===== config.mk =====
export PLATFORM = ihp-sg13g2
export DESIGN_NAME = dglk_pbk_interp_flat
export DESIGN_NICKNAME = d
export VERILOG_FILES = /design/src/rtl/dglk_pbk_interp_if.sv /design/src/rtl/dglk_pbk_interp.sv /design/src/flat_wrapper.sv
export SDC_FILE = /design/constraint.sdc
export NUM_CORES = 1
export LEC_CHECK = 0
export BUFFER_PORTS_ARGS = -buffer_cell sg13g2_buf_2
export CAP_MARGIN = 10
export CORE_ASPECT_RATIO = 0.8
export CORE_MARGIN = 25
export CORE_UTILIZATION = 50
export CTS_BUF_LIST = sg13g2_buf_8 sg13g2_buf_16
export DETAILED_ROUTE_END_ITERATION = 6
export PLACE_DENSITY = 0.77
export SLEW_MARGIN = 30
export SYNTH_ARGS = -nofsm -noshare
export SYNTH_HDL_FRONTEND = slang
export SYNTH_SLANG_ARGS = --single-unit

===== constraint.sdc =====
create_clock -name clk -period 2.8 [get_ports clk]
set_input_delay 0.28 -clock clk [delete_from_list [all_inputs] [get_ports clk]]
set_output_delay 0.28 -clock clk [all_outputs]
set_load 0.01 [all_outputs]

===== src/rtl/dglk_pbk_interp_if.sv =====
// Playback interpolator bus: control levels, upstream sample request/return, DAC output.
// The master side drives control and upstream samples; the interpolator side is the slave.
interface dglk_pbk_interp_if #(
  parameter int W_PBK = 16
);
  logic                    ena;
  logic [3:0]              log2_per;
  logic                    hold;
  logic signed [W_PBK-1:0] smp_in;
  logic                    smp_req;
  logic signed [W_PBK-1:0] dac_out;
  logic                    out_vld;
  logic                    underrun;

  modport master (
    output ena, log2_per, hold, smp_in,
    input  smp_req, dac_out, out_vld, underrun
  );

  modport slave (
    input  ena, log2_per, hold, smp_in,
    output smp_req, dac_out, out_vld, underrun
  );
endinterface


===== src/rtl/dglk_pbk_interp.sv =====
// Linear/zero-order playback interpolator: prefetches samples into a small FIFO, ramps between them over 2^k cycles.
// dac_out is registered (one cycle after acc); requests throttle so FIFO + in-flight never exceed DEPTH.
module dglk_pbk_interp #(
  parameter int W_PBK = 16,
  parameter int LAT   = 4,
  parameter int DEPTH = 4
) (
  input  logic             clk,
  input  logic             rst_n,
  dglk_pbk_interp_if.slave bus
);
  localparam int AW = $clog2(DEPTH);
  localparam int CW = AW + 1;
  localparam int WA = W_PBK + 17;
  localparam int WD = W_PBK + 1;

  typedef enum logic [1:0] {IDLE, P0, P1, RUN} state_t;
  state_t state, state_nxt;

  logic [LAT-1:0]          inflt, live;
  logic signed [W_PBK-1:0] mem [DEPTH];
  logic [AW-1:0]           wp, rp;
  logic [CW-1:0]           cnt;
  logic [3:0]              live_cnt;
  logic [7:0]              occ;
  logic                    push, pop, fifo_ne, dead, req, seg_end;
  logic signed [W_PBK-1:0] head, s0, s1;
  logic signed [WD-1:0]    delta, delta_eff;
  logic signed [WA-1:0]    acc;
  logic [15:0]             phase;
  logic [3:0]              k_q;

  function automatic logic signed [WA-1:0] scale(input logic signed [W_PBK-1:0] v, input logic [3:0] k);
    return WA'(v) <<< k;
  endfunction

  always_comb begin
    live_cnt = '0;
    for (int i = 0; i < LAT; i++) live_cnt = live_cnt + 4'(live[i]);
  end

  // Killed requests (issued before ena dropped) must drain before new ones go out.
  assign dead      = |(inflt & ~live);
  assign occ       = 8'(cnt) + 8'(live_cnt);
  assign req       = bus.ena && (state != IDLE) && !dead && (occ < 8'(DEPTH));
  assign push      = live[LAT-1] && bus.ena;
  assign fifo_ne   = (cnt != '0);
  assign head      = mem[rp];
  assign seg_end   = (phase == ((16'd1 << k_q) - 16'd1));
  assign delta_eff = bus.hold ? '0 : delta;
  assign bus.smp_req = req;

  always_ff @(posedge clk or negedge rst_n) begin
    if (!rst_n) begin
      inflt <= '0;
      live  <= '0;
    end else begin
      inflt <= (inflt << 1) | LAT'(req);
      live  <= bus.ena ? ((live << 1) | LAT'(req)) : '0;
    end
  end

  always_ff @(posedge clk) begin
    if (push) mem[wp] <= bus.smp_in;
  end

  always_ff @(posedge clk or negedge rst_n) begin
    if (!rst_n) begin
      wp  <= '0;
      rp  <= '0;
      cnt <= '0;
    end else if (!bus.ena) begin
      wp  <= '0;
      rp  <= '0;
      cnt <= '0;
    end else begin
      if (push) wp <= wp + AW'(1);
      if (pop)  rp <= rp + AW'(1);
      cnt <= cnt + CW'(push) - CW'(pop);
    end
  end

  always_ff @(posedge clk or negedge rst_n) begin
    if (!rst_n) state <= IDLE;
    else        state <= state_nxt;
  end

  always_comb begin
    state_nxt = state;
    pop       = 1'b0;
    if (!bus.ena) begin
      state_nxt = IDLE;
    end else begin
      case (state)
        IDLE: state_nxt = P0;
        P0: if (fifo_ne) begin
          pop       = 1'b1;
          state_nxt = P1;
        end
        P1: if (fifo_ne) begin
          pop       = 1'b1;
          state_nxt = RUN;
        end
        RUN:     pop = seg_end && fifo_ne;
        default: state_nxt = IDLE;
      endcase
    end
  end

  always_ff @(posedge clk or negedge rst_n) begin
    if (!rst_n) begin
      s0           <= '0;
      s1           <= '0;
      delta        <= '0;
      acc          <= '0;
      phase        <= '0;
      k_q          <= '0;
      bus.dac_out  <= '0;
      bus.out_vld  <= 1'b0;
      bus.underrun <= 1'b0;
    end else begin
      bus.out_vld <= (state == RUN) && bus.ena;
      if (state == IDLE && bus.ena) bus.underrun <= 1'b0;
      case (state)
        P0: if (pop) begin
          s0  <= head;
          acc <= scale(head, bus.log2_per);
        end
        P1: if (pop) begin
          s1    <= head;
          delta <= WD'(head) - WD'(s0);
          phase <= '0;
          k_q   <= bus.log2_per;
          acc   <= scale(s0, bus.log2_per);
        end
        RUN: if (bus.ena) begin
          bus.dac_out <= W_PBK'(acc >>> k_q);
          // Segment end rebases acc on the next sample so rounding error never accumulates.
          if (seg_end) begin
            s0    <= s1;
            acc   <= scale(s1, bus.log2_per);
            phase <= '0;
            k_q   <= bus.log2_per;
            if (fifo_ne) begin
              s1    <= head;
              delta <= WD'(head) - WD'(s1);
            end else begin
              delta        <= '0;
              bus.underrun <= 1'b1;
            end
          end else begin
            acc   <= acc + WA'(delta_eff);
            phase <= phase + 16'd1;
          end
        end
        default: ;
      endcase
    end
  end
endmodule


===== src/flat_wrapper.sv =====
// flat-port wrapper written by rule: the top's interface ports become plain ports
module dglk_pbk_interp_flat 
#(
  parameter int W_PBK = 16,
  parameter int LAT   = 4,
  parameter int DEPTH = 4
)
  (clk, rst_n, bus_ena, bus_log2_per, bus_hold, bus_smp_in, bus_smp_req, bus_dac_out, bus_out_vld, bus_underrun);
  dglk_pbk_interp_if #(.W_PBK(W_PBK)) bus_i ();
  input  logic clk;
  input  logic rst_n;
  input wire logic [$bits(bus_i.ena)-1:0] bus_ena;
  input wire logic [$bits(bus_i.log2_per)-1:0] bus_log2_per;
  input wire logic [$bits(bus_i.hold)-1:0] bus_hold;
  input wire logic [$bits(bus_i.smp_in)-1:0] bus_smp_in;
  output wire logic [$bits(bus_i.smp_req)-1:0] bus_smp_req;
  output wire logic [$bits(bus_i.dac_out)-1:0] bus_dac_out;
  output wire logic [$bits(bus_i.out_vld)-1:0] bus_out_vld;
  output wire logic [$bits(bus_i.underrun)-1:0] bus_underrun;
  assign bus_i.ena = bus_ena;
  assign bus_i.log2_per = bus_log2_per;
  assign bus_i.hold = bus_hold;
  assign bus_i.smp_in = bus_smp_in;
  assign bus_smp_req = bus_i.smp_req;
  assign bus_dac_out = bus_i.dac_out;
  assign bus_out_vld = bus_i.out_vld;
  assign bus_underrun = bus_i.underrun;
  dglk_pbk_interp #(.W_PBK(W_PBK), .LAT(LAT), .DEPTH(DEPTH)) u_core (.clk(clk), .rst_n(rst_n), .bus(bus_i));
endmodule

===== ihp-sg13g2_excerpts/config.mk =====
# Excerpt of ihp-sg13g2/config.mk
# A value set with ?= is a default, which the design's own settings replace.
export DONT_USE_CELLS += \
sg13g2_lgcp_1 \
sg13g2_sighold \
sg13g2_slgcp_1 \
sg13g2_dfrbp_2
export MIN_ROUTING_LAYER    ?= Metal2
export MAX_ROUTING_LAYER    ?= Metal5

===== ihp-sg13g2_excerpts/tech.lef =====
# Excerpt of ihp-sg13g2/lef/sg13g2_tech.lef
LAYER Metal1
  TYPE ROUTING ;
  DIRECTION HORIZONTAL ;
  PITCH 0.42 ;
  WIDTH 0.16 ;
END Metal1
LAYER Metal2
  TYPE ROUTING ;
  DIRECTION VERTICAL ;
  PITCH 0.48 ;
  WIDTH 0.20 ;
END Metal2
LAYER Metal3
  TYPE ROUTING ;
  DIRECTION HORIZONTAL ;
  PITCH 0.42 ;
  WIDTH 0.20 ;
END Metal3
LAYER Metal4
  TYPE ROUTING ;
  DIRECTION VERTICAL ;
  PITCH 0.48 ;
  WIDTH 0.20 ;
END Metal4
LAYER Metal5
  TYPE ROUTING ;
  DIRECTION HORIZONTAL ;
  PITCH 0.42 ;
  WIDTH 0.20 ;
END Metal5
# Excerpt of ihp-sg13g2/lef/sg13g2_stdcell.lef
SITE CoreSite
  CLASS CORE ;
  SIZE 0.48 BY 3.78 ;
END CoreSite

===== ihp-sg13g2_excerpts/setRC.tcl =====
# Excerpt of ihp-sg13g2/setRC.tcl
# Resistance in kohm and capacitance in pF, per um of wire. Final timing uses extracted values instead.
set_layer_rc -layer Metal2 -resistance 2.53519E-03 -capacitance 1.69121E-04
set_layer_rc -layer Metal3 -resistance 1.54329E-03 -capacitance 1.82832E-04
set_layer_rc -layer Metal4 -resistance 6.31424E-04 -capacitance 1.66454E-04
set_layer_rc -layer Metal5 -resistance 6.84051E-04 -capacitance 8.57431E-05
set_wire_rc -signal -resistance 2.07259E-03 -capacitance 1.73072E-04
set_wire_rc -clock -resistance 2.48603E-03 -capacitance 1.44812E-04

===== ihp-sg13g2_excerpts/cells.lib =====
/* Parts of the Liberty data used for synthesis and timing (excerpt, values as in the source). It
   holds, for a selection of cell families, the type with the most instances after synthesis of the
   first run. Some cells of the worst setup path after synthesis of the first run are included.
   Delay tables are given for some arcs of that path, cut to the rows and columns near its slews and
   loads. Of an arc's conditions, only those that set its delay on the path are kept. Further tables
   are examples, with their first few index points only. Other cells, attributes and tables are
   omitted. */
/* ihp-sg13g2/lib/sg13g2_stdcell_typ_1p20V_25C.lib */
library (sg13g2_stdcell_typ_1p20V_25C) {
  delay_model : table_lookup;
  capacitive_load_unit (1,pf);
  leakage_power_unit : "1pW";
  time_unit : "1ns";
  voltage_unit : "1V";
  input_threshold_pct_fall : 50;
  input_threshold_pct_rise : 50;
  nom_temperature : 25;
  nom_voltage : 1.2;
  output_threshold_pct_fall : 50;
  output_threshold_pct_rise : 50;
  slew_lower_threshold_pct_fall : 20;
  slew_lower_threshold_pct_rise : 20;
  slew_upper_threshold_pct_fall : 80;
  slew_upper_threshold_pct_rise : 80;
  operating_conditions (sg13g2_stdcell_typ_1p20V_25C) {
    process : 1;
    temperature : 25;
    voltage : 1.2;
  }
  lu_table_template (TIMING_DELAY_7x7ds1) {
    variable_1 : input_net_transition;
    variable_2 : total_output_net_capacitance;
  }
  power_lut_template (passive_POWER_7x1ds1) {
    variable_1 : input_transition_time;
  }
  cell (sg13g2_a221oi_1) {
    area : 14.5152;
    pin (Y) {
      direction : "output";
      function : "!((A1*A2)+(B1*B2)+C1)";
      timing () {
        related_pin : "B2";
        timing_sense : negative_unate;
        timing_type : combinational;
        when : "(A1 * !A2 * B1 * !C1)";
        cell_rise (TIMING_DELAY_7x7ds1) {
          index_1 ("0.0966, 0.174");
          index_2 ("0.001, 0.0234");
          values ( \
            "0.136267, 0.33759", \
            "0.157489, 0.364341" \
          );
        }
      }
    }
    pin (A1) {
      direction : "input";
      capacitance : 0.00296655;
    }
    pin (A2) {
      direction : "input";
      capacitance : 0.00300247;
    }
    pin (B1) {
      direction : "input";
      capacitance : 0.00292453;
    }
    pin (B2) {
      direction : "input";
      capacitance : 0.00302059;
    }
    pin (C1) {
      direction : "input";
      capacitance : 0.0028559;
    }
  }
  cell (sg13g2_and2_1) {
    area : 9.072;
    pin (X) {
      direction : "output";
      function : "(A*B)";
      timing () {
        related_pin : "A";
        timing_sense : positive_unate;
        timing_type : combinational;
        cell_rise (TIMING_DELAY_7x7ds1) {
          index_1 ("0.0186, 0.0966");
          index_2 ("0.001, 0.0234, 0.039");
          values ( \
            "0.0662975, 0.135082, 0.178785", \
            "0.0984872, 0.168245, 0.211872" \
          );
        }
      }
    }
    pin (A) {
      direction : "input";
      capacitance : 0.00254256;
    }
    pin (B) {
      direction : "input";
      capacitance : 0.00253612;
    }
  }
  cell (sg13g2_buf_2) {
    area : 9.072;
    pin (X) {
      direction : "output";
      function : "A";
      timing () {
        related_pin : "A";
        timing_sense : positive_unate;
        timing_type : combinational;
        cell_rise (TIMING_DELAY_7x7ds1) {
          index_1 ("0.0186, 0.0966");
          index_2 ("0.001, 0.0468, 0.078");
          values ( \
            "0.0560683, 0.126202, 0.169967", \
            "0.0935084, 0.164723, 0.20844" \
          );
        }
      }
    }
    pin (A) {
      direction : "input";
      capacitance : 0.00261926;
    }
  }
  cell (sg13g2_dfrbpq_1) {
    area : 48.9888;
    cell_leakage_power : 510.516;
    pin (Q) {
      direction : "output";
      function : "IQ";
      timing () {
        related_pin : "CLK";
        timing_sense : non_unate;
        timing_type : rising_edge;
        cell_rise (TIMING_DELAY_7x7ds1) {
          index_1 ("0.0186, 0.0966, 0.174");
          index_2 ("0.001, 0.0234");
          values ( \
            "0.156312, 0.221556", \
            "0.193883, 0.259702", \
            "0.219552, 0.28525" \
          );
        }
      }
    }
    pin (CLK) {
      direction : "input";
      capacitance : 0.00276968;
      internal_power () {
        rise_power (passive_POWER_7x1ds1) {
          index_1 ("0.0186, 0.0966");
          values ( \
            "0.0110468, 0.0106605" \
          );
        }
      }
    }
    pin (D) {
      direction : "input";
      capacitance : 0.00141962;
    }
    pin (RESET_B) {
      direction : "input";
      capacitance : 0.00508666;
    }
    ff (IQ,IQN) {
      clear : "RESET_B'";
      clocked_on : "CLK";
      next_state : "D";
    }
  }
  cell (sg13g2_mux2_1) {
    area : 18.144;
    cell_leakage_power : 246.339;
    pin (X) {
      direction : "output";
      function : "(!S*A0)+(S*A1)";
    }
    pin (A0) {
      direction : "input";
      capacitance : 0.00278055;
    }
    pin (A1) {
      direction : "input";
      capacitance : 0.00288461;
    }
    pin (S) {
      direction : "input";
      capacitance : 0.00505031;
    }
  }
  cell (sg13g2_nand4_1) {
    area : 10.8864;
    pin (Y) {
      direction : "output";
      function : "!(A*B*C*D)";
      timing () {
        related_pin : "D";
        timing_sense : negative_unate;
        timing_type : combinational;
        cell_fall (TIMING_DELAY_7x7ds1) {
          index_1 ("0.0186, 0.0966, 0.174");
          index_2 ("0.001, 0.0234");
          values ( \
            "0.0829563, 0.26089", \
            "0.108794, 0.289985", \
            "0.1265, 0.313436" \
          );
        }
      }
    }
    pin (A) {
      direction : "input";
      capacitance : 0.00287103;
    }
    pin (B) {
      direction : "input";
      capacitance : 0.00301034;
    }
    pin (C) {
      direction : "input";
      capacitance : 0.00302907;
    }
    pin (D) {
      direction : "input";
      capacitance : 0.00299934;
    }
  }
  cell (sg13g2_o21ai_1) {
    area : 9.072;
    cell_leakage_power : 126.64;
    pin (Y) {
      direction : "output";
      function : "!((A1+A2)*B1)";
      timing () {
        related_pin : "A2";
        timing_sense : negative_unate;
        timing_type : combinational;
        cell_rise (TIMING_DELAY_7x7ds1) {
          index_1 ("0.0186, 0.0966, 0.174");
          index_2 ("0.001, 0.0234");
          values ( \
            "0.0584838, 0.216364", \
            "0.0878974, 0.251992", \
            "0.108542, 0.286795" \
          );
        }
      }
    }
    pin (A1) {
      direction : "input";
      capacitance : 0.00337155;
    }
    pin (A2) {
      direction : "input";
      capacitance : 0.0033406;
    }
    pin (B1) {
      direction : "input";
      capacitance : 0.00320963;
    }
  }
  cell (sg13g2_or2_1) {
    area : 9.072;
    pin (X) {
      direction : "output";
      function : "(A+B)";
      timing () {
        related_pin : "A";
        timing_sense : positive_unate;
        timing_type : combinational;
        cell_rise (TIMING_DELAY_7x7ds1) {
          index_1 ("0.0186, 0.0966");
          index_2 ("0.001, 0.0234, 0.039");
          values ( \
            "0.0563667, 0.122341, 0.165774", \
            "0.0935304, 0.160028, 0.203514" \
          );
        }
      }
    }
    pin (A) {
      direction : "input";
      capacitance : 0.00246875;
    }
    pin (B) {
      direction : "input";
      capacitance : 0.00229712;
    }
  }
}

==> Yosys cells after proc, flatten, opt, wreduce, memory -nomap -nowiden <==
Memories as Yosys holds them, arrays and structs flattened.
Index checks and enable logic that the tools add are counted.
{ "word_totals": {"mem_bits_rw": 64, "mem_count": 1, "ff_bits": 137, "input_bits": 24} }
{ "classes": {"addsub": 13, "magnitude_cmp": 1, "n_eq_ne": 14, "shift": 5, "n_reduce_logical": 23, "bitwise_logic": 4, "mux": 47} }
{ "memory_table": {"columns": ["name", "depth", "word_bits", "rd", "rd_ports_with_merged_regs", "write_ports", "line", "text"], "rows": [
  ["u_core.mem", 4, 16, 1, 0, 1, "dglk_pbk_interp.sv:21", "logic signed [W_PBK-1:0] mem [DEPTH];"]
]} }
{ "op_table": {"columns": ["op", "n"], "rows": [
  ["$mux 16", 9],
  ["$mux 33", 4],
  ["$pmux 33 s3", 1],
  ["$sshl 16x4->33", 3],
  ["$pmux 16 s2", 3],
  ["$mux 17", 5],
  ["$pmux 17 s2", 1],
  ["$sub 16x16->17", 2],
  ["$add 33x17->33", 1],
  ["$sshr 33x4->16", 1],
  ["$add 16x1->16 const B", 1],
  ["$eq 16x16->1", 1],
  ["$mux 4", 4],
  ["$shl 1x4->16 const A", 1],
  ["$sub 16x1->16 const B", 1],
  ["$mux 2", 7],
  ["$ne 2x1->1 const B", 6],
  ["$reduce_and 4->1", 3],
  ["$mux 1", 9],
  ["$add 4x1->4", 2],
  ["$lt 8x3->1 const B", 1],
  ["$or 4x1->4", 2],
  ["$pmux 4 s2", 1],
  ["$logic_and 1x1->1", 7],
  ["24 further kinds", 31]
]} }

==> Depth between registers and ports, before layout <==
Gate-level depths: netlist of the first run.
{ "depth": {"word_depth": 8, "mapped_depth": 18} }

==> Worst setup path before layout of the first run <==
No wires, ideal clock.
{ "synth_timing": {"kind": "register -> register", "start": "register u_core.rp[0]", "end": "register u_core.delta[15]", "t_required_ps": 2668, "period_less_slack_ps": 2161, "path_buffers": 5, "setup_time_ps": 132, "arrival_time_ps": 2030, "slack_ps": 639, "stages_incl_launch_ff": 18, "cell_sequence": "dfrbpq_1 > buf_16 > mux4_1 > buf_8 > o21ai_1 > buf_2 > nand3_1 > o21ai_1 > or2_1 > buf_2 > a221oi_1 > o21ai_1 > buf_4 > and2_1 > a221oi_1 > a221oi_1 > nand2b_1 > nand4_1"} }
{ "synth_via": {"elab_chain_cells": 6, "word_cells_on_any_way": 8} }
{ "synth_rtl": {"columns": ["element", "line", "text"], "rows": [
  ["start: declaration", "dglk_pbk_interp.sv:22", "logic [AW-1:0] wp, rp;"],
  ["start signal: assignment", "dglk_pbk_interp.sv:78", "if (pop) rp <= rp + AW'(1);"],
  ["$mem_v2 4x16 (*)", null, null],
  ["$sub 16x16->17", "dglk_pbk_interp.sv:146", "delta <= WD'(head) - WD'(s1);"],
  ["$mux 17", "dglk_pbk_interp.sv:144", "if (fifo_ne) begin"],
  ["$mux 17", "dglk_pbk_interp.sv:139", "if (seg_end) begin"],
  ["$mux 17", "dglk_pbk_interp.sv:136", "RUN: if (bus.ena) begin"],
  ["$pmux 17 s2 (*)", "dglk_pbk_interp.sv:124", "case (state)"],
  ["end signal: assignment", "dglk_pbk_interp.sv:131", "delta <= WD'(head) - WD'(s0);"],
  ["end signal: assignment", "dglk_pbk_interp.sv:146", null],
  ["end: declaration", "dglk_pbk_interp.sv:28", "logic signed [WD-1:0] delta, delta_eff;"]
]} }
Mark *: on every way between the ends. The rest lies on a longest branch, timed or not. The select of a mux whose other input is x is not followed.
A chain may end at the register's enable or synchronous reset.

==> Worst setup path after layout of the first run <==
Same ends and word-level chain as after synthesis.

==> Cells and area after synthesis of the first run, for the excerpt's cell types <==
{ "synth_cells_by_type": {"columns": ["cell", "n", "total_area_um2"], "rows": [
  ["o21ai_1", 221, 2004.9],
  ["mux2_1", 211, 3828.4],
  ["dfrbpq_1", 198, 9699.8],
  ["and2_1", 45, 408.2],
  ["buf_2", 45, 408.2],
  ["a221oi_1", 33, 479.0],
  ["or2_1", 22, 199.6],
  ["nand4_1", 15, 163.3],
  ["types not in the excerpt (32)", 1201, 11432.4],
  ["all cells", 1991, 28623.8]
]} }

==> Cell delays on the worst setup path before layout of the first run <==
No wires, ideal clock.
{ "synth_path_start": {"kind": "register -> register", "launch_clk_at_ns": 0.0000} }
{ "synth_arcs": {"columns": ["cell", "arc", "edges", "in_slew_ns", "fanout", "load_pF", "cell_delay_ns"], "rows": [
  ["dfrbpq_1", "CLK->Q", "rise->rise", 0.0000, 1, 0.0173, 0.1948],
  ["buf_16", "A->X", "rise->rise", 0.0798, 9, 0.0825, 0.1019],
  ["mux4_1", "S0->X", "rise->fall", 0.0367, 1, 0.0084, 0.2308],
  ["buf_8", "A->X", "fall->fall", 0.0551, 10, 0.0324, 0.0916],
  ["o21ai_1", "A2->Y", "fall->rise", 0.0288, 1, 0.0027, 0.0741],
  ["buf_2", "A->X", "rise->rise", 0.0676, 4, 0.0126, 0.0975],
  ["nand3_1", "C->Y", "rise->fall", 0.0393, 1, 0.0032, 0.0771],
  ["o21ai_1", "A2->Y", "fall->rise", 0.0562, 2, 0.0050, 0.1014],
  ["or2_1", "A->X", "rise->rise", 0.0903, 1, 0.0027, 0.0955],
  ["buf_2", "A->X", "rise->rise", 0.0244, 3, 0.0116, 0.0751],
  ["a221oi_1", "A1->Y", "rise->fall", 0.0357, 3, 0.0122, 0.1097],
  ["o21ai_1", "A1->Y", "fall->rise", 0.1190, 1, 0.0039, 0.1216],
  ["buf_4", "A->X", "rise->rise", 0.0829, 4, 0.0112, 0.1137],
  ["and2_1", "A->X", "rise->rise", 0.0315, 2, 0.0086, 0.0950],
  ["a221oi_1", "A1->Y", "rise->fall", 0.0500, 3, 0.0113, 0.1130],
  ["a221oi_1", "B2->Y", "fall->rise", 0.1137, 1, 0.0023, 0.1525],
  ["nand2b_1", "A_N->Y", "rise->rise", 0.1036, 1, 0.0031, 0.0936],
  ["nand4_1", "D->Y", "rise->fall", 0.0323, 1, 0.0014, 0.0909]
]} }
{ "synth_path_end": {"arrival_time_ns": 2.0298, "t_required_ns": 2.6685, "slack_ns": 0.6387} }

==> results.yml, run 1 <==
die:
  core_um2: 56490
  dieHeight_um: 264.0
  fp.dieArea_um2: 83830
  io_pins: 43
  rows: 56
  taps: 0
  die_w_um: 317.5
  initial_core_util: 0.5067
sta:
  drv_slew: 0
  setup_viol: 0
  post-route-min-period_ps: 2590
  slew_headroom: 0.7321
  finalCritPeriodShare: 0.9249
  final_hold_viol_count: 0
  tightest_slew_ps: 671.7
  finalClockSkew_ps: 14.09
  drv_fanout: 1
  layout_setup_ws_ps: 210.3
  whs_ps: 114.6
  fmax_mhz: 386.1
placed_design:
  place.detailed.hpwl_mm: 48.34
  gp_congestion: 0.5178
  io_buffers: 42
  placed_cells_incl_taps: 2042
  post-place-ws_ps: 44.32
detailed_routing:
  metal2Wirelength_mm: 28.80
  vias: 14500
  viasPerCell: 6.896
  wl_metal3_mm: 29.01
  ant_nets: 0
  drt-initial-drc-count: 900
  first_pass_iters: 5
  drc: 0
  drt-total-wl_mm: 60.82
  routedWlPerCell_um: 28.92
  wl_metal4_mm: 2.871
global_route:
  grt-ovfl-total: 0
  grt_use_total: 0.09323
  grt_max_degree: 17
  grt_first_pass_wirelength_mm: 94.92
  antenna_found_initial: 0
  grt_pass1_vias: 14350
synth:
  synth_area_um2: 28630
  ys_warn_count: 1
  syn_area_per_cell_um2: 14.38
  synth-seq-cells: 198
  ys_seq_area_frac: 0.3389
  ys.flop_type: "dfrbpq_1"
  syn-instance-count: 1991
  ys_types: 40
clock_network:
  clk_latency_ps: 390
  clock_sinks: 198
  cts_buffers: 49
  root_buffer: "buf_8"
  h-tree-depth: 5
  clock_path_buffers: 3
  cts_hold_buf: 0
  cts.clk_slew.worst_paths_ps: 30
  cts_tree: "done"
run_status:
  violations: "fanout limit"
  status: "finished with violations"
layout:
  diodes: 0
  fin_nets: 2123
  fillers: 3114
  layout.cells.non_filler: 2103
  most-common-layout-cells: "221 x o21ai_1, 211 x mux2_1, 197 x dfrbpq_1, 196 x nand2_1, 186 x buf_1"
  syn2layout_area_growth_pct: 5.933
  final_layout_size_suffix_gt1_frac: 0.05896
  utilization: 0.5368
  final_common_cell: "o21ai_1"
critical_path:
  crit_top_cell: "a221oi_1"
  critPathMaxStageDelay_ps: 280
  worst_setup_path_end_kind: "flop"
  cp.required_ps: 3060
  cp_slowest_cell: "dfrbpq_2"
  critPathMaxFanout: 8
  critPathKind: "flop to flop"
  cp_cell_sequence: "buf_2, mux4_1, nor2b_1, nand4_1, and3_1, a221oi_1, o21ai_1, buf_2, a21o_2, a221oi_1, a221oi_1, nand2b_1, nand4_1"
  cp-start-kind: "flop"
  arrival_ps: 2850
min_path:
  hold_path_class: "input port to flop"
power:
  vdd_drop_max_mv: 18.45
  p_leak_uw: 1.804
  total_power_uw: 14810
  power.density_nw_per_um2: 488.5
job:
  drv_cap: 0
metrics by stage:
step | TNS (ps) | cell area (µm²)
2_1_floorplan | 0 | 29080
3_3_place_gp | 0 | 28740
3_5_place_dp | 0 | 28740
4_1_cts | 0 | 30280
5_1_grt | -31.74 | 30320
6_report | 0 | 30320
worst max-delay path: cells and delay by family, from the launching register on:
| family | cells | cell delay, ps |
|---|---|---|
| AOI/OAI and AO/OA | 5 | 900 |
| DFF | 1 | 280 |
| and+or+nand+nor | 5 | 710 |
| muxes | 1 | 270 |
| buffers and inverters | 2 | 310 |
sequential cells by signal, indices dropped and copies added (netlist names), 4 cells and up:
signal / flops
u_core.acc: 31
u_core.phase: 16
u_core.s0: 16
u_core.s1: 16
u_core.live: 4
u_core.bus.dac_out: 16
u_core.mem: 64
u_core.k_q: 4
u_core.delta: 17
report_power, final:
group          internal, µW  total [µW]  switching, µW
clock                  1710        2640            936
sequential             4930        5590            664
combinational          2880        6580           3700
total                  9520       14800           5300
layer usage:
layer	vias up	part of all wire	global-route usage
Metal1	7125	-	-
Metal2	6801	0.47	0.2157
Metal3	561	0.48	0.1605
Metal4	16	0.047	0.002449
Metal5	-	0.0022	0
area by class of cell:
| cell class | instances | area [µm²] | area share |
|---|---|---|---|
| clock inverters | 6 | 32.66 | 0.001077 |
| tie cells | 64 | 464.5 | 0.01532 |
| clock buffers | 49 | 1504 | 0.04960 |
| multi-input cells | 1475 | 16360 | 0.5394 |
| inverters | 70 | 386.5 | 0.01274 |
| repair buffers | 241 | 1878 | 0.06193 |
| flip-flops and latches | 198 | 9702 | 0.3199 |
final timing paths:
| check | cells past startpoint | endpoint | from | slack [ps] |
|---|---|---|---|---|
| setup / recovery | 13 | u_core.delta[15] | u_core.rp[0] | 210 |
| hold / removal | 2 | u_core.mem[2][2] | bus_smp_in[2] | 110 |
| setup reg to reg | 13 | u_core.delta[15] | u_core.rp[0] | 210 |
| hold reg to reg | 0 | u_core.inflt[2] | u_core.inflt[1] | 210 |
| max in group asynchronous | 5 | u_core.cnt[0] | rst_n | 1830 |
| min in group asynchronous | 1 | u_core.acc[7] | rst_n | 200 |
synthesized netlist by cell type (4+ instances only):
cell,n,share of area
xnor2_1,78,0.040
mux2_1,211,0.13
nor4_1,10,0.0038
dfrbpq_1,198,0.34
nand4_1,15,0.0057
or4_1,6,0.0030
or2_1,22,0.0070
inv_1,67,0.013
nand2b_1,42,0.013
buf_2,45,0.014
nor4_2,4,0.0030
nand3_1,35,0.011
nand2_1,196,0.050
xor2_1,23,0.012
and2_1,45,0.014
and3_1,11,0.0049
nor3_1,46,0.015
nor2_1,179,0.045
or3_1,5,0.0022
nor2b_1,31,0.0098
a22oi_1,52,0.020
o21ai_1,221,0.070
a21oi_1,157,0.050
buf_1,179,0.045
a21o_1,15,0.0067
buf_4,13,0.0066
mux4_1,21,0.028
a221oi_1,33,0.017
buf_8,8,0.0066
logic make-up (layout without fill, tap and decap cells):
family                 after synthesis  after routing  synth area share
AO/OA/AOI/OAI                      483            483            0.1654
XOR/XNOR                           101            101           0.05122
buffers and inverters              317            366           0.08950
flip-flops                         198            198            0.3389
multiplexers                       232            232            0.1617
other                                1             64         0.0002536
AND/OR/NAND/NOR                    659            659            0.1930
repair_timing:
action / in CTS / in global routing
endpoints found under the setup margin: 1 / 4
pin swaps: 0 / 3
setup buffers: 0 / 6
resized for setup: 1 / 0
Power figures use the tool's default switching activity.
==> inputs of run 2 (changes only) <==
- BUFFER_PORTS_ARGS: -buffer_cell sg13g2_buf_2 -> -buffer_cell sg13g2_buf_4
- HOLD_SLACK_MARGIN: unset -> 0.06
==> results.yml, run 2 (synthesis results as in run 1) <==
die:
  fp.dieArea_um2: 83830
  initial_core_util: 0.5067
  io_pins: 43
  rows: 56
  taps: 0
  core_um2: 56490
  dieHeight_um: 264.0
  die_w_um: 317.5
detailed_routing:
  routedWlPerCell_um: 29.62
  drc: 0
  drt-total-wl_mm: 62.17
  drt-initial-drc-count: 977
  vias: 14450
  first_pass_iters: 4
  ant_nets: 0
  viasPerCell: 6.885
critical_path:
  arrival_ps: 2920
  cp_slowest_cell: "nor4_2"
  cp.required_ps: 3040
  cp_cell_sequence: "a21o_2, a221oi_1, o21ai_1, nand2_2, a221oi_1, a22oi_1, nor4_2, nor2_2, o21ai_1, mux2_1, xor2_1, a221oi_1"
  critPathMaxFanout: 6
  cp-start-kind: "flop"
  worst_setup_path_end_kind: "flop"
  r2r_setup_slack_ps: 120
  critPathMaxStageDelay_ps: 340
  crit_top_cell: "a221oi_1"
  critPathKind: "flop to flop"
power:
  power.density_nw_per_um2: 487.7
  p_leak_uw: 1.795
  vdd_drop_max_mv: 12.71
  total_power_uw: 14900
clock_network:
  clock_sinks: 198
  cts_setup_buffers: 0
  h-tree-depth: 5
  cts_buffers: 49
  clk_latency_ps: 380
  root_buffer: "buf_8"
  cts.clk_slew.worst_paths_ps: 30
  clock_path_buffers: 3
  cts_tree: "done"
sta:
  finalClockSkew_ps: 10.95
  drv_slew: 0
  fmax_mhz: 372.9
  setup_tns_ps: 0
  final_hold_viol_count: 0
  drv_fanout: 1
  slew_headroom: 0.7301
  setup_viol: 0
  tightest_slew_ps: 676.7
  layout_setup_ws_ps: 118.4
  rsz0062_at_grt: "false"
  finalCritPeriodShare: 0.9577
  post-route-min-period_ps: 2682
global_route:
  antenna_found_initial: 0
  grt_use_total: 0.09488
  grt_pass1_vias: 14350
  grt-ovfl-total: 0
  grt_max_degree: 17
  grt_first_pass_wirelength_mm: 96.21
layout:
  utilization: 0.5406
  top_regs: "u_core.mem (64), u_core.acc (31), u_core.delta (17)"
  final_common_cell: "o21ai_1"
  largest_reg_flops: 64
  layout.cells.non_filler: 2099
  syn2layout_area_growth_pct: 6.693
  most-common-layout-cells: "221 x o21ai_1, 211 x mux2_1, 198 x dfrbpq_1, 196 x nand2_1, 182 x buf_1"
  largest-register: "u_core.mem"
  fin_nets: 2119
  diodes: 0
  final_layout_size_suffix_gt1_frac: 0.05765
placed_design:
  placed_cells_incl_taps: 2042
  place.detailed.hpwl_mm: 49.01
  post-place-ws_ps: 232.0
  io_buffers: 42
  gp_congestion: 0.5380
job:
  drv_cap: 0
run_status:
  status: "finished with violations"
  violations: "fanout limit"
min_path:
  hold_path_class: "input port to flop"
-- run 2: changes by cell type in the layout (fill, tap and decap cells not counted), sizes merged --
| cell | change |
|---|---|
| buf | -6 |
| dlygate4sd3 | +2 |
-- run 2: metrics by stage --
step                hold WS, ps  cell area [µm²]
detailed placement        200.7            28970
global placement          196.3            28970
CTS                       72.95            30530
finish                    107.6            30540
global route              61.10            30540
floorplan                 191.1            29080
-- run 2: cell type report --
type                            instances  area [µm²]
Clock buffer                           49        1504
Clock inverter                          6       32.66
Fill cell                            3105       25950
Inverter                               70       386.5
Multi-Input combinational cell       1475       16360
Sequential cell                       198        9700
Tie cell                               64       464.5
Timing Repair Buffer                  237        2097
-- run 2: metal layers --
metal | GRT usage | wire (µm) | vias up
Metal2 | 0.2154 | 29240 | 6739
Metal5 | 0.0009284 | 344 | -
Metal3 | 0.1652 | 29860 | 563
Metal1 | - | - | 7126
Metal4 | 0.003062 | 2728 | 24
-- run 2: path summary, 6_finish.rpt --
check	from	end	cells past startpoint
max in group asynchronous	rst_n	u_core.s1[2]	4
worst max register to register	u_core.acc[0]	u_core.acc[30]	12
worst max-delay path	u_core.acc[0]	u_core.acc[30]	12
min in group asynchronous	rst_n	u_core.s0[14]	2
worst min-delay path	bus_smp_in[6]	u_core.mem[2][6]	2
worst min register to register	u_core.inflt[2]	u_core.inflt[3]	0
-- run 2: report_power, final --
| part | switching, µW | internal, µW |
|---|---|---|
| combinational | 3760 | 2910 |
| clock | 937 | 1700 |
| sequential | 662 | 4930 |
| total | 5360 | 9540 |
-- run 2: repair_timing --
action / in CTS / in global routing
endpoints found under the setup margin: 0 / 0
hold buffers: 1 / 1
hold endpoints to repair: 1 / 2
gates resized for setup: 0 / 0
-- run 2: critical path, delay by kind of cell, from the launching register on --
| family | cells | cell delay [ps] |
|---|---|---|
| xor gates and xnor gates | 1 | 100 |
| muxes | 1 | 220 |
| AOI/OAI and AO/OA | 7 | 1390 |
| and+or+nand+nor | 3 | 590 |
| DFF | 1 | 250 |
==> inputs of run 3 (changes only) <==
--- a/config.mk
+++ b/config.mk
@@ -10,5 +10,5 @@
 export CORE_ASPECT_RATIO = 0.8
-export CORE_MARGIN = 25
 export CORE_UTILIZATION = 50
 export CTS_BUF_LIST = sg13g2_buf_8 sg13g2_buf_16
+export CTS_CLUSTER_DIAMETER = 120
 export DETAILED_ROUTE_END_ITERATION = 6
==> constraint.sdc (replaced) <==
create_clock -name clk -period 2.8 [get_ports clk]
set_input_delay 0.56 -clock clk [delete_from_list [all_inputs] [get_ports clk]]
set_output_delay 0.56 -clock clk [all_outputs]
set_load 0.01 [all_outputs]
==> results.yml, run 3 (synthesis results as in run 1) <==
layout:
  diodes: 0
  fin_nets: 2113
  most-common-layout-cells: "221 x o21ai_1, 211 x mux2_1, 197 x dfrbpq_1, 196 x nand2_1"
  final_common_cell: "o21ai_1"
  top_regs: "u_core.mem (64), u_core.acc (31), u_core.delta (17)"
  largest-register: "u_core.mem"
  final_layout_size_suffix_gt1_frac: 0.05781
  largest_reg_flops: 64
  syn2layout_area_growth_pct: 6.427
clock_network:
  clock_sinks: 198
  cts_buffers: 49
  cts_tree: "done"
  cts_setup_buffers: 0
  cts_resized: 0
  cts.clk_slew.worst_paths_ps: 40
  h-tree-depth: 5
  cts_hold_buf: 0
  root_buffer: "buf_8"
  clock_path_buffers: 3
  clk_latency_ps: 390
critical_path:
  cp_num_buf_inv: 1
  startpoint: "u_core.rp[0]"
  critPathKind: "flop to flop"
  cp_slowest_cell: "a221oi_1"
  critPathMaxStageDelay_ps: 310
  cp-start-kind: "flop"
  arrival_ps: 2910
  critPathMaxFanout: 8
  crit_family: "compound AO/OA/AOI/OAI gates"
  worst_setup_path_end_kind: "flop"
  cp_cell_sequence: "buf_8, mux4_1, nand2_1, nand2_1, a221oi_1, nor4_1, nor4_2, a21oi_1, o21ai_1, a221oi_1, nor2_2, mux2_1, nand4_1"
  cp.required_ps: 3070
  reg2reg_from: "u_core.rp[0]"
min_path:
  hold_path_class: "flop to flop"
  hp-start: "u_core.inflt[1]"
detailed_routing:
  viasPerCell: 6.930
  drc: 0
  first_pass_iters: 4
  drt-initial-drc-count: 846
  vias: 14500
  drt-total-wl_mm: 61.16
  routedWlPerCell_um: 29.22
  ant_nets: 0
global_route:
  antenna_found_initial: 0
  grt_max_degree: 17
  grt_pass1_vias: 14320
  grt_use_total: 0.1052
  grt_first_pass_wirelength_mm: 96.31
  grt-ovfl-total: 0
sta:
  finalClockSkew_ps: 15.49
  drv_slew: 0
  final_hold_viol_count: 0
  setup_viol: 0
  drv_fanout: 1
  slew_headroom: 0.7822
  layout_setup_ws_ps: 160.2
  tightest_slew_ps: 546.1
  finalCritPeriodShare: 0.9428
  setup_tns_ps: 0
  rsz0062_at_grt: "false"
  post-route-min-period_ps: 2640
  fmax_mhz: 378.8
job:
  drv_cap: 0
die:
  dieHeight_um: 249.0
  core_um2: 56490
  die_w_um: 302.5
  rows: 56
  fp.dieArea_um2: 75330
  initial_core_util: 0.5067
  io_pins: 43
  taps: 0
power:
  internal_power_uw: 9521
  clkPwrFrac: 0.179
  switching_share: 0.3574
  vdd_drop_max_mv: 7.456
  p_comb_frac: 0.443
  power.density_nw_per_um2: 486.4
  switchingPower_uw: 5296
  seqPwrFrac: 0.378
  p_leak_uw: 1.805
placed_design:
  post-place-ws_ps: 112.0
  io_buffers: 42
  gp_congestion: 0.5098
  place.detailed.hpwl_mm: 48.54
run_status:
  status: "finished with violations"
  violations: "fanout limit"
run 3: cell types whose count changed in the layout (fill, tap and decap cells not counted), sizes merged:
cell / change
dlygate4sd3: -2
buf: -4
run 3: area by class of cell:
| type | instances | area (µm²) |
|---|---|---|
| Fill cell | 3070 | 26030 |
| Multi-Input combinational cell | 1475 | 16360 |
| Sequential cell | 198 | 9702 |
| Timing Repair Buffer | 231 | 2019 |
| Clock buffer | 49 | 1504 |
| Tie cell | 64 | 464.5 |
| Inverter | 70 | 386.5 |
| Clock inverter | 6 | 32.66 |
run 3: worst paths after layout:
check,cells past startpoint,slack [ps],endpoint
worst max-delay path,13,160,u_core.delta[15]
worst min-delay path,0,210,u_core.inflt[2]
worst max register to register,13,160,u_core.delta[15]
worst min register to register,0,210,u_core.inflt[2]
max in group asynchronous,4,1590,u_core.s0[4]
min in group asynchronous,1,390,u_core.bus.dac_out[4]
run 3: per-layer routing:
metal	wire (µm)	track usage	vias to the layer above
Metal1	-	-	7127
Metal2	28460	0.2407	6806
Metal3	29440	0.1832	555
Metal4	3051	0.002237	16
Metal5	207	0.0005857	-
run 3: power groups by stage:
stage | sequential, µW | clock [µW] | combinational (µW)
3_5_place_dp | 5620 | 0 | 6380
2_1_floorplan | 5110 | 0 | 5550
4_1_cts | 5590 | 2660 | 6430
6_report | 5610 | 2650 | 6560
5_1_grt | 5680 | 2780 | 7140
3_3_place_gp | 5590 | 0 | 6210
run 3: through the flow:
stage          hold slack (ps)  cells  total power [µW]  instance area (µm²)    util
5_1_grt                  225.2   2093             15610                30470  0.5393
6_report                 211.4   2093             14820                30470  0.5393
3_3_place_gp             198.5   2038             11800                28930  0.5120
3_5_place_dp             202.5   2038             12000                28930  0.5120
4_1_cts                  213.0   2093             14680                30460  0.5392
2_1_floorplan            191.1   2054             10660                29080       -
